===== config.mk =====
export PLATFORM = asap7
export DESIGN_NAME = video_tpg
export DESIGN_NICKNAME = d
export VERILOG_FILES = /design/src/rtl/tpg_pkg.sv /design/src/rtl/tpg_timing.sv /design/src/rtl/video_tpg.sv
export SDC_FILE = /design/constraint.sdc
export NUM_CORES = 1
export LEC_CHECK = 0
export BUFFER_PORTS_ARGS = -buffer_cell BUFx4_ASAP7_75t_R
export CAP_MARGIN = 5
export CELL_PAD_IN_SITES_DETAIL_PLACEMENT = 1
export CELL_PAD_IN_SITES_GLOBAL_PLACEMENT = 1
export CORE_ASPECT_RATIO = 0.8
export CORE_MARGIN = 2.5
export CORE_UTILIZATION = 43
export CORNER = WC
export CTS_CLUSTER_SIZE = 8
export DETAILED_ROUTE_END_ITERATION = 16
export GPL_TIMING_DRIVEN = 0
export PLACE_DENSITY = 0.85
export SYNTH_ARGS = -nofsm -noshare
export SYNTH_HDL_FRONTEND = slang
export SYNTH_SLANG_ARGS = --single-unit

===== constraint.sdc =====
# times in ps, capacitances in fF
create_clock -name clk -period 450 [get_ports clk]
set_clock_uncertainty 20 [all_clocks]
set_input_delay 22.5 -clock clk [delete_from_list [all_inputs] [get_ports clk]]
set_output_delay 22.5 -clock clk [all_outputs]
set_load 2 [all_outputs]

===== src/rtl/tpg_pkg.sv =====
// tpg_pkg: shared types and colour constants for the video test pattern generator
package tpg_pkg;
  typedef enum logic [1:0] {TPG_BARS, TPG_RAMP, TPG_CHECK, TPG_SOLID} tpg_pattern_e;
  typedef enum logic {TPG_IDLE, TPG_RUN} tpg_state_e;
  localparam logic [23:0] BAR_COLORS [8] = '{
    24'hFFFFFF, 24'hFFFF00, 24'h00FFFF, 24'h00FF00,
    24'hFF00FF, 24'hFF0000, 24'h0000FF, 24'h000000
  };
endpackage


===== src/rtl/tpg_timing.sv =====
// tpg_timing: raster counters, run/idle FSM and registered dv/hs/vs/frame_start/line_end framing
module tpg_timing
  import tpg_pkg::*;
#(
  parameter int H_ACTIVE = 1280,
  parameter int H_FP = 110,
  parameter int H_SYNC = 40,
  parameter int H_BP = 220,
  parameter int V_ACTIVE = 720,
  parameter int V_FP = 5,
  parameter int V_SYNC = 5,
  parameter int V_BP = 20,
  parameter logic HS_POL = 1'b1,
  parameter logic VS_POL = 1'b1,
  localparam int H_TOTAL = H_ACTIVE + H_FP + H_SYNC + H_BP,
  localparam int V_TOTAL = V_ACTIVE + V_FP + V_SYNC + V_BP,
  localparam int HW = $clog2(H_TOTAL),
  localparam int VW = $clog2(V_TOTAL)
) (
  input  logic          clk,
  input  logic          rst,
  input  logic          en_i,
  output logic [HW-1:0] h,
  output logic [VW-1:0] v,
  output logic          run,
  output logic          active,
  output logic          h_last,
  output logic          latch,
  output logic          busy_o,
  output logic          dv_o,
  output logic          hs_o,
  output logic          vs_o,
  output logic          frame_start_o,
  output logic          line_end_o
);
  localparam logic [HW-1:0] H_LAST = HW'(H_TOTAL - 1);
  localparam logic [VW-1:0] V_LAST = VW'(V_TOTAL - 1);
  localparam logic [HW-1:0] HA = HW'(H_ACTIVE);
  localparam logic [VW-1:0] VA = VW'(V_ACTIVE);
  localparam logic [HW-1:0] HS0 = HW'(H_ACTIVE + H_FP);
  localparam logic [HW-1:0] HS1 = HW'(H_ACTIVE + H_FP + H_SYNC);
  localparam logic [VW-1:0] VS0 = VW'(V_ACTIVE + V_FP);
  localparam logic [VW-1:0] VS1 = VW'(V_ACTIVE + V_FP + V_SYNC);
  tpg_state_e state, state_n;
  logic frame_last;
  // state register
  always_ff @(posedge clk or posedge rst)
    if (rst) state <= TPG_IDLE;
    else state <= state_n;
  // next state: start on request, stop only at the end of a complete frame
  always_comb
    state_n = (state == TPG_IDLE) ? (en_i ? TPG_RUN : TPG_IDLE)
                                  : ((frame_last && !en_i) ? TPG_IDLE : TPG_RUN);
  // FSM-derived controls
  always_comb begin
    run = state == TPG_RUN;
    busy_o = run;
    h_last = h == H_LAST;
    frame_last = run && h_last && v == V_LAST;
    latch = en_i && (!run || frame_last);
    active = run && h < HA && v < VA;
  end
  // raster counters, held at the origin while idle
  always_ff @(posedge clk or posedge rst)
    if (rst) begin
      h <= '0;
      v <= '0;
    end else if (!run || h_last) begin
      h <= '0;
      v <= (!run || v == V_LAST) ? '0 : v + 1'b1;
    end else
      h <= h + 1'b1;
  // framing outputs, one cycle behind the counters
  always_ff @(posedge clk or posedge rst)
    if (rst) begin
      dv_o <= 1'b0;
      hs_o <= ~HS_POL;
      vs_o <= ~VS_POL;
      frame_start_o <= 1'b0;
      line_end_o <= 1'b0;
    end else begin
      dv_o <= active;
      hs_o <= (h >= HS0 && h < HS1) ? HS_POL : ~HS_POL;
      vs_o <= (v >= VS0 && v < VS1) ? VS_POL : ~VS_POL;
      frame_start_o <= run && h == '0 && v == '0;
      line_end_o <= dv_o && !active;
    end
endmodule


===== src/rtl/video_tpg.sv =====
// video_tpg: test pattern source (bars/ramp/checker/solid) with raster framing; TPG_BORDER_EN adds a white 1-pixel border
module video_tpg
  import tpg_pkg::*;
#(
  parameter int H_ACTIVE = 1280,
  parameter int H_FP = 110,
  parameter int H_SYNC = 40,
  parameter int H_BP = 220,
  parameter int V_ACTIVE = 720,
  parameter int V_FP = 5,
  parameter int V_SYNC = 5,
  parameter int V_BP = 20,
  parameter logic HS_POL = 1'b1,
  parameter logic VS_POL = 1'b1
) (
  input  logic        clk,
  input  logic        rst,
  input  logic        en_i,
  input  logic [1:0]  pattern_i,
  input  logic [23:0] solid_rgb_i,
  output logic [23:0] rgb_o,
  output logic        dv_o,
  output logic        hs_o,
  output logic        vs_o,
  output logic        frame_start_o,
  output logic        line_end_o,
  output logic        busy_o
);
  localparam int HW = $clog2(H_ACTIVE + H_FP + H_SYNC + H_BP);
  localparam int VW = $clog2(V_ACTIVE + V_FP + V_SYNC + V_BP);
  localparam logic [HW-1:0] BAR_LAST = HW'(H_ACTIVE / 8 - 1);
  logic [HW-1:0] h, bar_cnt;
  logic [VW-1:0] v;
  logic run, active, h_last, latch, chk;
  logic [2:0] bar_idx;
  tpg_pattern_e pat_q;
  logic [23:0] solid_q, pat_rgb, pix;
  tpg_timing #(
    .H_ACTIVE(H_ACTIVE), .H_FP(H_FP), .H_SYNC(H_SYNC), .H_BP(H_BP),
    .V_ACTIVE(V_ACTIVE), .V_FP(V_FP), .V_SYNC(V_SYNC), .V_BP(V_BP),
    .HS_POL(HS_POL), .VS_POL(VS_POL)
  ) u_timing (
    .clk(clk), .rst(rst), .en_i(en_i),
    .h(h), .v(v), .run(run), .active(active), .h_last(h_last), .latch(latch),
    .busy_o(busy_o), .dv_o(dv_o), .hs_o(hs_o), .vs_o(vs_o),
    .frame_start_o(frame_start_o), .line_end_o(line_end_o)
  );
  // pattern selection is frozen per frame
  always_ff @(posedge clk or posedge rst)
    if (rst) begin
      pat_q <= TPG_BARS;
      solid_q <= '0;
    end else if (latch) begin
      pat_q <= tpg_pattern_e'(pattern_i);
      solid_q <= solid_rgb_i;
    end
  // bar index from a run-length counter; saturating index lets the last bar absorb the remainder
  always_ff @(posedge clk or posedge rst)
    if (rst) begin
      bar_cnt <= '0;
      bar_idx <= '0;
    end else if (!run || h_last) begin
      bar_cnt <= '0;
      bar_idx <= '0;
    end else if (bar_cnt == BAR_LAST) begin
      bar_cnt <= '0;
      bar_idx <= (bar_idx == 3'd7) ? 3'd7 : bar_idx + 3'd1;
    end else
      bar_cnt <= bar_cnt + 1'b1;
  // pattern datapath
  always_comb begin
    chk = |(((32'(h) ^ 32'(v)) >> 5) & 32'd1);
    pat_rgb = (pat_q == TPG_BARS)  ? BAR_COLORS[bar_idx] :
              (pat_q == TPG_RAMP)  ? {3{8'(h)}} :
              (pat_q == TPG_CHECK) ? {24{chk}} : solid_q;
`ifdef TPG_BORDER_EN
    pix = (h == '0 || h == HW'(H_ACTIVE - 1) || v == '0 || v == VW'(V_ACTIVE - 1)) ? 24'hFFFFFF : pat_rgb;
`else
    pix = pat_rgb;
`endif
  end
  // pixel output register, aligned with the framing registers
  always_ff @(posedge clk or posedge rst)
    if (rst) rgb_o <= '0;
    else rgb_o <= active ? pix : 24'h0;
endmodule


==> results.tsv, run 1 <==
stage	metric	value	unit
placed_design	area of placed instances	80.7	sq um
finish	post-route cell area	93.1	sq um
drt	routed length per instance	2.20	um
timing	Slew @ Worst Pin	103	ps
synthesis	sequential cell area fraction in the yosys report	51.0	%
grt	global-route wire length before repair	2.81	mm
grt	Total GRT Usage	7.16	%
timing	RSZ-0062 raised after global routing	yes	
synthesis	share of flip-flops with an asynchronous set or reset	100	%
worst_setup_path	RR Startpoint	u_timing.h[1]	
placed_design	RePlAce Congestion	0.552	
synthesis	Top FF cell, synth	DFFASRHQNx1	
finish	commonest cells after routing, fill and taps aside	BUFx2, DFFASRHQNx1, TIEHIx1	
placed_design	Port Buf Inserts	57	
finish	fraction of layout cells with a size suffix above 1	44.7	%
die	DIE AREA	309	sq um
placed_design	Final HPWL DP	1.18	mm
finish	Final Util	61.9	%
worst_hold_path	Worst Hold Class	in -> async	
drt	Vias per Instance	6.39	
grt	M3 layer usage reported by global route	15.1	%
worst_setup_path	Worst R2R Setup Slack	-9	ps
finish	Fillers	1121	
grt	GRT busiest layer	M3	
worst_setup_path	critical path required time	499	ps
cts	Num Clock Sinks	91	
worst_setup_path	Reg-to-Reg End	solid_q[15]	
worst_setup_path	crit-path max FO	10	
die	core area	150	sq um
synthesis	Cell variety after synth	30	
drt	Vias	5353	
worst_setup_path	worst setup path end	solid_q[15]	
synthesis	Syn Inst Count	467	
finish	Finished Layout Cells	838	
pwr	PwrDens	6530	mW/mm^2
worst_setup_path	critical path data arrival time	508	ps
timing	fmax	2180	MHz
finish	synth-to-layout area growth	37.7	%
cts	Clock Root Buffer	BUFx4	
timing	final setup violation count	17	
worst_setup_path	worst setup path start	u_timing.h[1]	
cts	CTS tree	done	
cts	TritonCTS Buffers	9	
die	die width	19.0	um
finish	# nets final	782	
cts	Max Root-Sink Buffers	2	
worst_setup_path	critical path type	reg -> reg	
worst_setup_path	Setup crit end kind	flip-flop	
cts	Clock transition at path regs	39	ps
drt	Routed Antenna Nets	0	
drt	DRC	0	
timing	period utilisation layout	102	%
worst_setup_path	Reg2Reg Depth	8	
drt	Initial DRC Count	91	
cts	H-tree depth	3	
flow_run	max-cap check violation count	0	
grt	GR Util M4	2.96	%
timing	final hold violations	0	
timing	min cycle time layout	459	ps
finish	most common cell after layout, fill and taps aside	BUFx2	
finish	ant diodes	0	
worst_setup_path	Setup crit start kind	flip-flop	
die	Die H	16.2	um
synthesis	register bit total from synthesis	91	
synthesis	Syn. warnings	1	
die	I/O Pins	59	
timing	setup slack after layout	-8.76	ps
cts	Clock Latency Late Sink	98	ps
placed_design	Placed Cells	696	
die	row cnt	40	
pwr	leakage	1020	nW
synthesis	post-synthesis cell area	67.7	sq um
drt	wirelength, routed	1.84	mm
drt	Initial DRT Pass Iterations	3	
timing	max-slew violations	0	
synthesis	Avg Cell Area, Syn	0.145	sq um
run_status	failing checks	negative setup slack	
grt	vias in the first global route	5205	
grt	largest net degree at the start of global routing	40	
grt	M2 track demand over resource	14.6	%
run_status	status	finished with violations	
die	Initial Util	45.0	%
pwr	Overall Power	609	uW
timing	max_slew headroom	67.8	%
grt	grt total ovfl	0	
pwr	VDD IR-drop max	2610	uV
[flip-flops by register name, indices dropped and copies added, names as in the netlist]
| register | cells |
|---|---|
| rgb_o | 24 |
| solid_q | 24 |
| bar_cnt | 11 |
| u_timing.h | 11 |
| u_timing.v | 10 |
| bar_idx | 3 |
| pat_q | 2 |
| u_timing.busy_o | 1 |
| u_timing.dv_o | 1 |
| u_timing.frame_start_o | 1 |
| u_timing.hs_o | 1 |
| u_timing.line_end_o | 1 |
| u_timing.vs_o | 1 |
[area by class of cell]
class	instances	area (sq um)	area share (%)
buffer	29	3.37	3.62
clock buffer	14	1.75	1.88
clock inverter	2	0.175	0.188
inverter	74	3.31	3.55
multi-input combinational	271	27.7	29.8
sequential	91	34.5	37.0
tap	80	2.33	2.50
tie	91	3.98	4.27
timing repair buffer	186	16.0	17.2
[Yosys cell counts (all sizes together) (7+ instances only)]
cell / instances / share of area [%]
OA211: 8 / 1.4
NOR2: 17 / 2.2
NAND2: 17 / 2.3
OAI21: 17 / 2.9
OA21: 51 / 7.7
AO21: 54 / 7.0
INV: 74 / 4.8
AND3: 25 / 3.2
AND2: 20 / 2.6
XNOR2: 7 / 1.7
OR2: 9 / 1.2
AND4: 9 / 1.4
BUF: 31 / 4.1
OR3: 9 / 1.2
DFFASRHQN: 91 / 51
[power breakdown]
part	leakage, nW	switching (mW)	total, mW	internal, mW
sequential	209	0.0184	0.223	0.205
clock	33.7	0.0615	0.119	0.0578
combinational	779	0.119	0.266	0.147
[worst max-delay path, cell delays in order, from the launching register on]
cell         delay, ps
DFFASRHQNx1         92
BUFx6f              32
AND4x1              55
AND5x2              58
AO21x1              39
BUFx6f              38
BUFx12f             31
AO21x1              30
OA21x2              33
[timing repair]
action | CTS | global route
setup endpoints to repair | 56 | 72
hold buffers | 82 | 1
setup buffers | 30 | 12
hold endpoints to repair | 117 | 5
gates resized for setup | 17 | 11
pin swaps | 7 | 12
cloned | 3 | 1
[how the worst min path moves through the flow]
| stage | start | endpoint | slack (ps) | depth (start not counted) |
|---|---|---|---|---|
| floorplan | solid_rgb_i[10] | solid_q[10] | 17 | 1 |
| CTS | en_i | solid_q[23] | 0.1 | 4 |
| global route | rst | rgb_o[19] | 0.8 | 5 |
| global placement | solid_rgb_i[4] | solid_q[4] | 55 | 2 |
| finish | rst | rgb_o[19] | 5 | 5 |
| detailed placement | rst | u_timing.line_end_o | 33 | 2 |
[per-layer routing]
| metal | up-vias | wire length [um] |
|---|---|---|
| M7 | - | 0 |
| M6 | 0 | 0 |
| M5 | 0 | 61 |
| M4 | 43 | 175 |
| M3 | 298 | 938 |
| M2 | 2999 | 669 |
| M1 | 2013 | - |
[metrics by stage]
step / hold slack, ps / setup slack (ps) / setup TNS, ps
3_3_place_gp: 54.5 / -34.5 / -1101
4_1_cts: 0.119 / 0.663 / 0
2_1_floorplan: 17.3 / -8.43 / -69.8
3_5_place_dp: 33.3 / -37.8 / -1345
5_1_grt: 0.849 / -19.4 / -377
6_report: 5.49 / -8.76 / -80.4
[kinds of logic after synthesis]
kind of cell,share of synthesized area [%]
xor gates and xnor gates,2.39
other,0.0647
buffers and inverters,8.88
DFF,51.0
and+or+nand+nor,17.7
AOI/OAI and AO/OA,20.0
Power figures use the tool's default switching activity.
==> run 2, diff against run 1 <==
- CORE_UTILIZATION: 43 -> 44
- CTS_BUF_LIST: default -> BUFx8_ASAP7_75t_R
- PLACE_DENSITY: 0.85 -> 0.86
- SETUP_SLACK_MARGIN: default -> 15.0
==> run 2 against run 1 <==
  * The flow still finishes with violations (negative setup slack)
  * Register-to-register slack worse by 3 ps
  * First-iteration DRC count is 46% higher
  * Critical path depth shrank 2
  * Sequential cell count unchanged
  * Clock-buffer cell count shrank 3
  * Fmax shrank 0.59%
  * Worst setup slack lost 2.7 ps
  * Utilization fell by 0.61 points
  * Sequential share of layout area grew 0.66 points
  * Clock power up 9%
  * Critical endpoint is now u_timing.h[10]
  * Largest cell class unchanged
  * Largest power group unchanged
==> results.tsv, run 2 (synthesized netlist as in run 1, its figures left out) <==
stage	metric	value	unit
run_status	status	finished with violations	
run_status	failing checks	negative setup slack	
finish	Fillers	1111	
cts	Clock Latency Late Sink	79	ps
grt	Total GRT Usage	6.90	%
drt	Routed Antenna Nets	0	
drt	Initial DRT Pass Iterations	2	
die	die width	18.9	um
timing	RSZ-0062 raised after global routing	yes	
timing	final setup violation count	22	
drt	Vias	5168	
cts	Clock Root Buffer	BUFx8	
timing	fmax	2170	MHz
drt	DRC	0	
cts	CTS tree	done	
timing	max-slew violations	0	
timing	final hold violations	0	
die	DIE AREA	304	sq um
worst_hold_path	Worst Hold Class	in -> async	
cts	Clock transition at path regs	25	ps
worst_setup_path	Setup crit start kind	flip-flop	
worst_setup_path	critical path required time	479	ps
die	Initial Util	45.3	%
finish	synth-to-layout area growth	35.3	%
die	I/O Pins	59	
finish	ant diodes	0	
timing	min cycle time layout	461	ps
placed_design	pre-CTS WS	-37.7	ps
flow_run	max-cap check violation count	0	
die	Die H	16.1	um
drt	Vias per Instance	6.38	
placed_design	Port Buf Inserts	57	
grt	grt total ovfl	0	
worst_setup_path	number of buffer and inverter stages on the critical path	1	
die	row cnt	40	
timing	Slew @ Worst Pin	99.8	ps
pwr	Overall Power	614	uW
cts	H-tree depth	3	
worst_setup_path	crit-path max cell delay	98	ps
placed_design	Final HPWL DP	1.20	mm
worst_setup_path	critical path data arrival time	490	ps
placed_design	RePlAce Congestion	0.560	
worst_setup_path	critical path type	reg -> reg	
cts	Num Clock Sinks	91	
pwr	leakage	1010	nW
pwr	PwrDens	6710	mW/mm^2
drt	Initial DRC Count	133	
timing	setup slack after layout	-11.5	ps
worst_setup_path	Top delay family on crit path	simple AND/OR/NAND/NOR gates	
drt	routed length per instance	2.15	um
die	core area	149	sq um
worst_setup_path	crit-path max FO	4	
grt	largest net degree at the start of global routing	37	
finish	most common cell after layout, fill and taps aside	BUFx2	
worst_setup_path	CP max stage cell	DFFASRHQNx1	
worst_setup_path	CP Cell Sequence	BUFx6f > OR5x1 > OR4x1 > OR3x1 > XNOR2x1 > AND2x2	
finish	biggest regs	rgb_o: 24 flops, solid_q: 24 flops	
worst_setup_path	Setup crit end kind	flip-flop	
drt	wirelength, routed	1.74	mm
grt	global-route wire length before repair	2.70	mm
timing	period utilisation layout	103	%
finish	commonest cells after routing, fill and taps aside	BUFx2, DFFASRHQNx1, TIEHIx1	
timing	max_slew headroom	68.8	%
pwr	VDD IR-drop max	2810	uV
finish	# nets final	754	
cts	TritonCTS Buffers	9	
cts	Max Root-Sink Buffers	2	
timing	Fin Setup TNS	-65.6	ps
grt	vias in the first global route	5023	
finish	fraction of layout cells with a size suffix above 1	42.3	%
[run 2: layout make-up]
cell class	count	area [sq um]	share of cell area, %
Buffer	29	3.40	3.71
Clock buffer	11	1.92	2.10
Clock inverter	5	0.335	0.366
Inverter	74	3.31	3.62
Multi-Input combinational cell	270	27.4	30.0
Sequential cell	91	34.5	37.7
Tap cell	80	2.33	2.55
Tie cell	91	3.98	4.35
Timing Repair Buffer	159	14.3	15.6
[run 2: worst paths after layout]
check                                from                   to  slack, ps  cells past startpoint
setup / recovery            u_timing.h[4]       u_timing.h[10]        -11                      6
hold / removal                        rst           bar_cnt[9]          7                      4
setup reg to reg            u_timing.h[4]       u_timing.h[10]        -11                      6
hold reg to reg             u_timing.dv_o  u_timing.line_end_o         69                      1
max in group asynchronous             rst        u_timing.v[6]        257                      6
min in group clk           solid_rgb_i[0]           solid_q[0]         11                      4
[run 2: where the power goes]
part	switching (mW)	total [mW]	internal (mW)
combinational	0.114	0.260	0.144
clock	0.0623	0.130	0.0678
sequential	0.0185	0.224	0.206
[run 2: layer usage]
layer	vias up	routed length [um]	global-route usage (%)
M6	0	0	0
M4	38	182	3.03
M5	0	42	1.67
M7	-	0	0
M1	1957	-	-
M3	322	881	14.5
M2	2851	632	14.3
[run 2: worst register-to-register path, stage by stage, from the launching register on]
cell and delay (ps):
DFFASRHQNx1 98, BUFx6f 38, OR5x1 80, OR4x1 79, OR3x1 62, XNOR2x1 22, AND2x2 34
[run 2: stage by stage]
step                hold slack (ps)  util, %  instance area, sq um  std cells
floorplan                      17.3        -                  72.0        557
global placement               54.5     53.7                  80.1        694
detailed placement             40.2     54.1                  80.8        696
CTS                            3.88     60.6                  90.5        800
global route                   5.10     61.3                  91.5        810
finish                         6.92     61.3                  91.5        810
[run 2: what timing repair did]
action,in CTS,in global routing
resized for setup,18,5
setup endpoints to repair,61,66
setup buffers,33,12
pin swaps,11,14
hold endpoints to repair,47,0
hold buffers,54,0
cloned,1,0
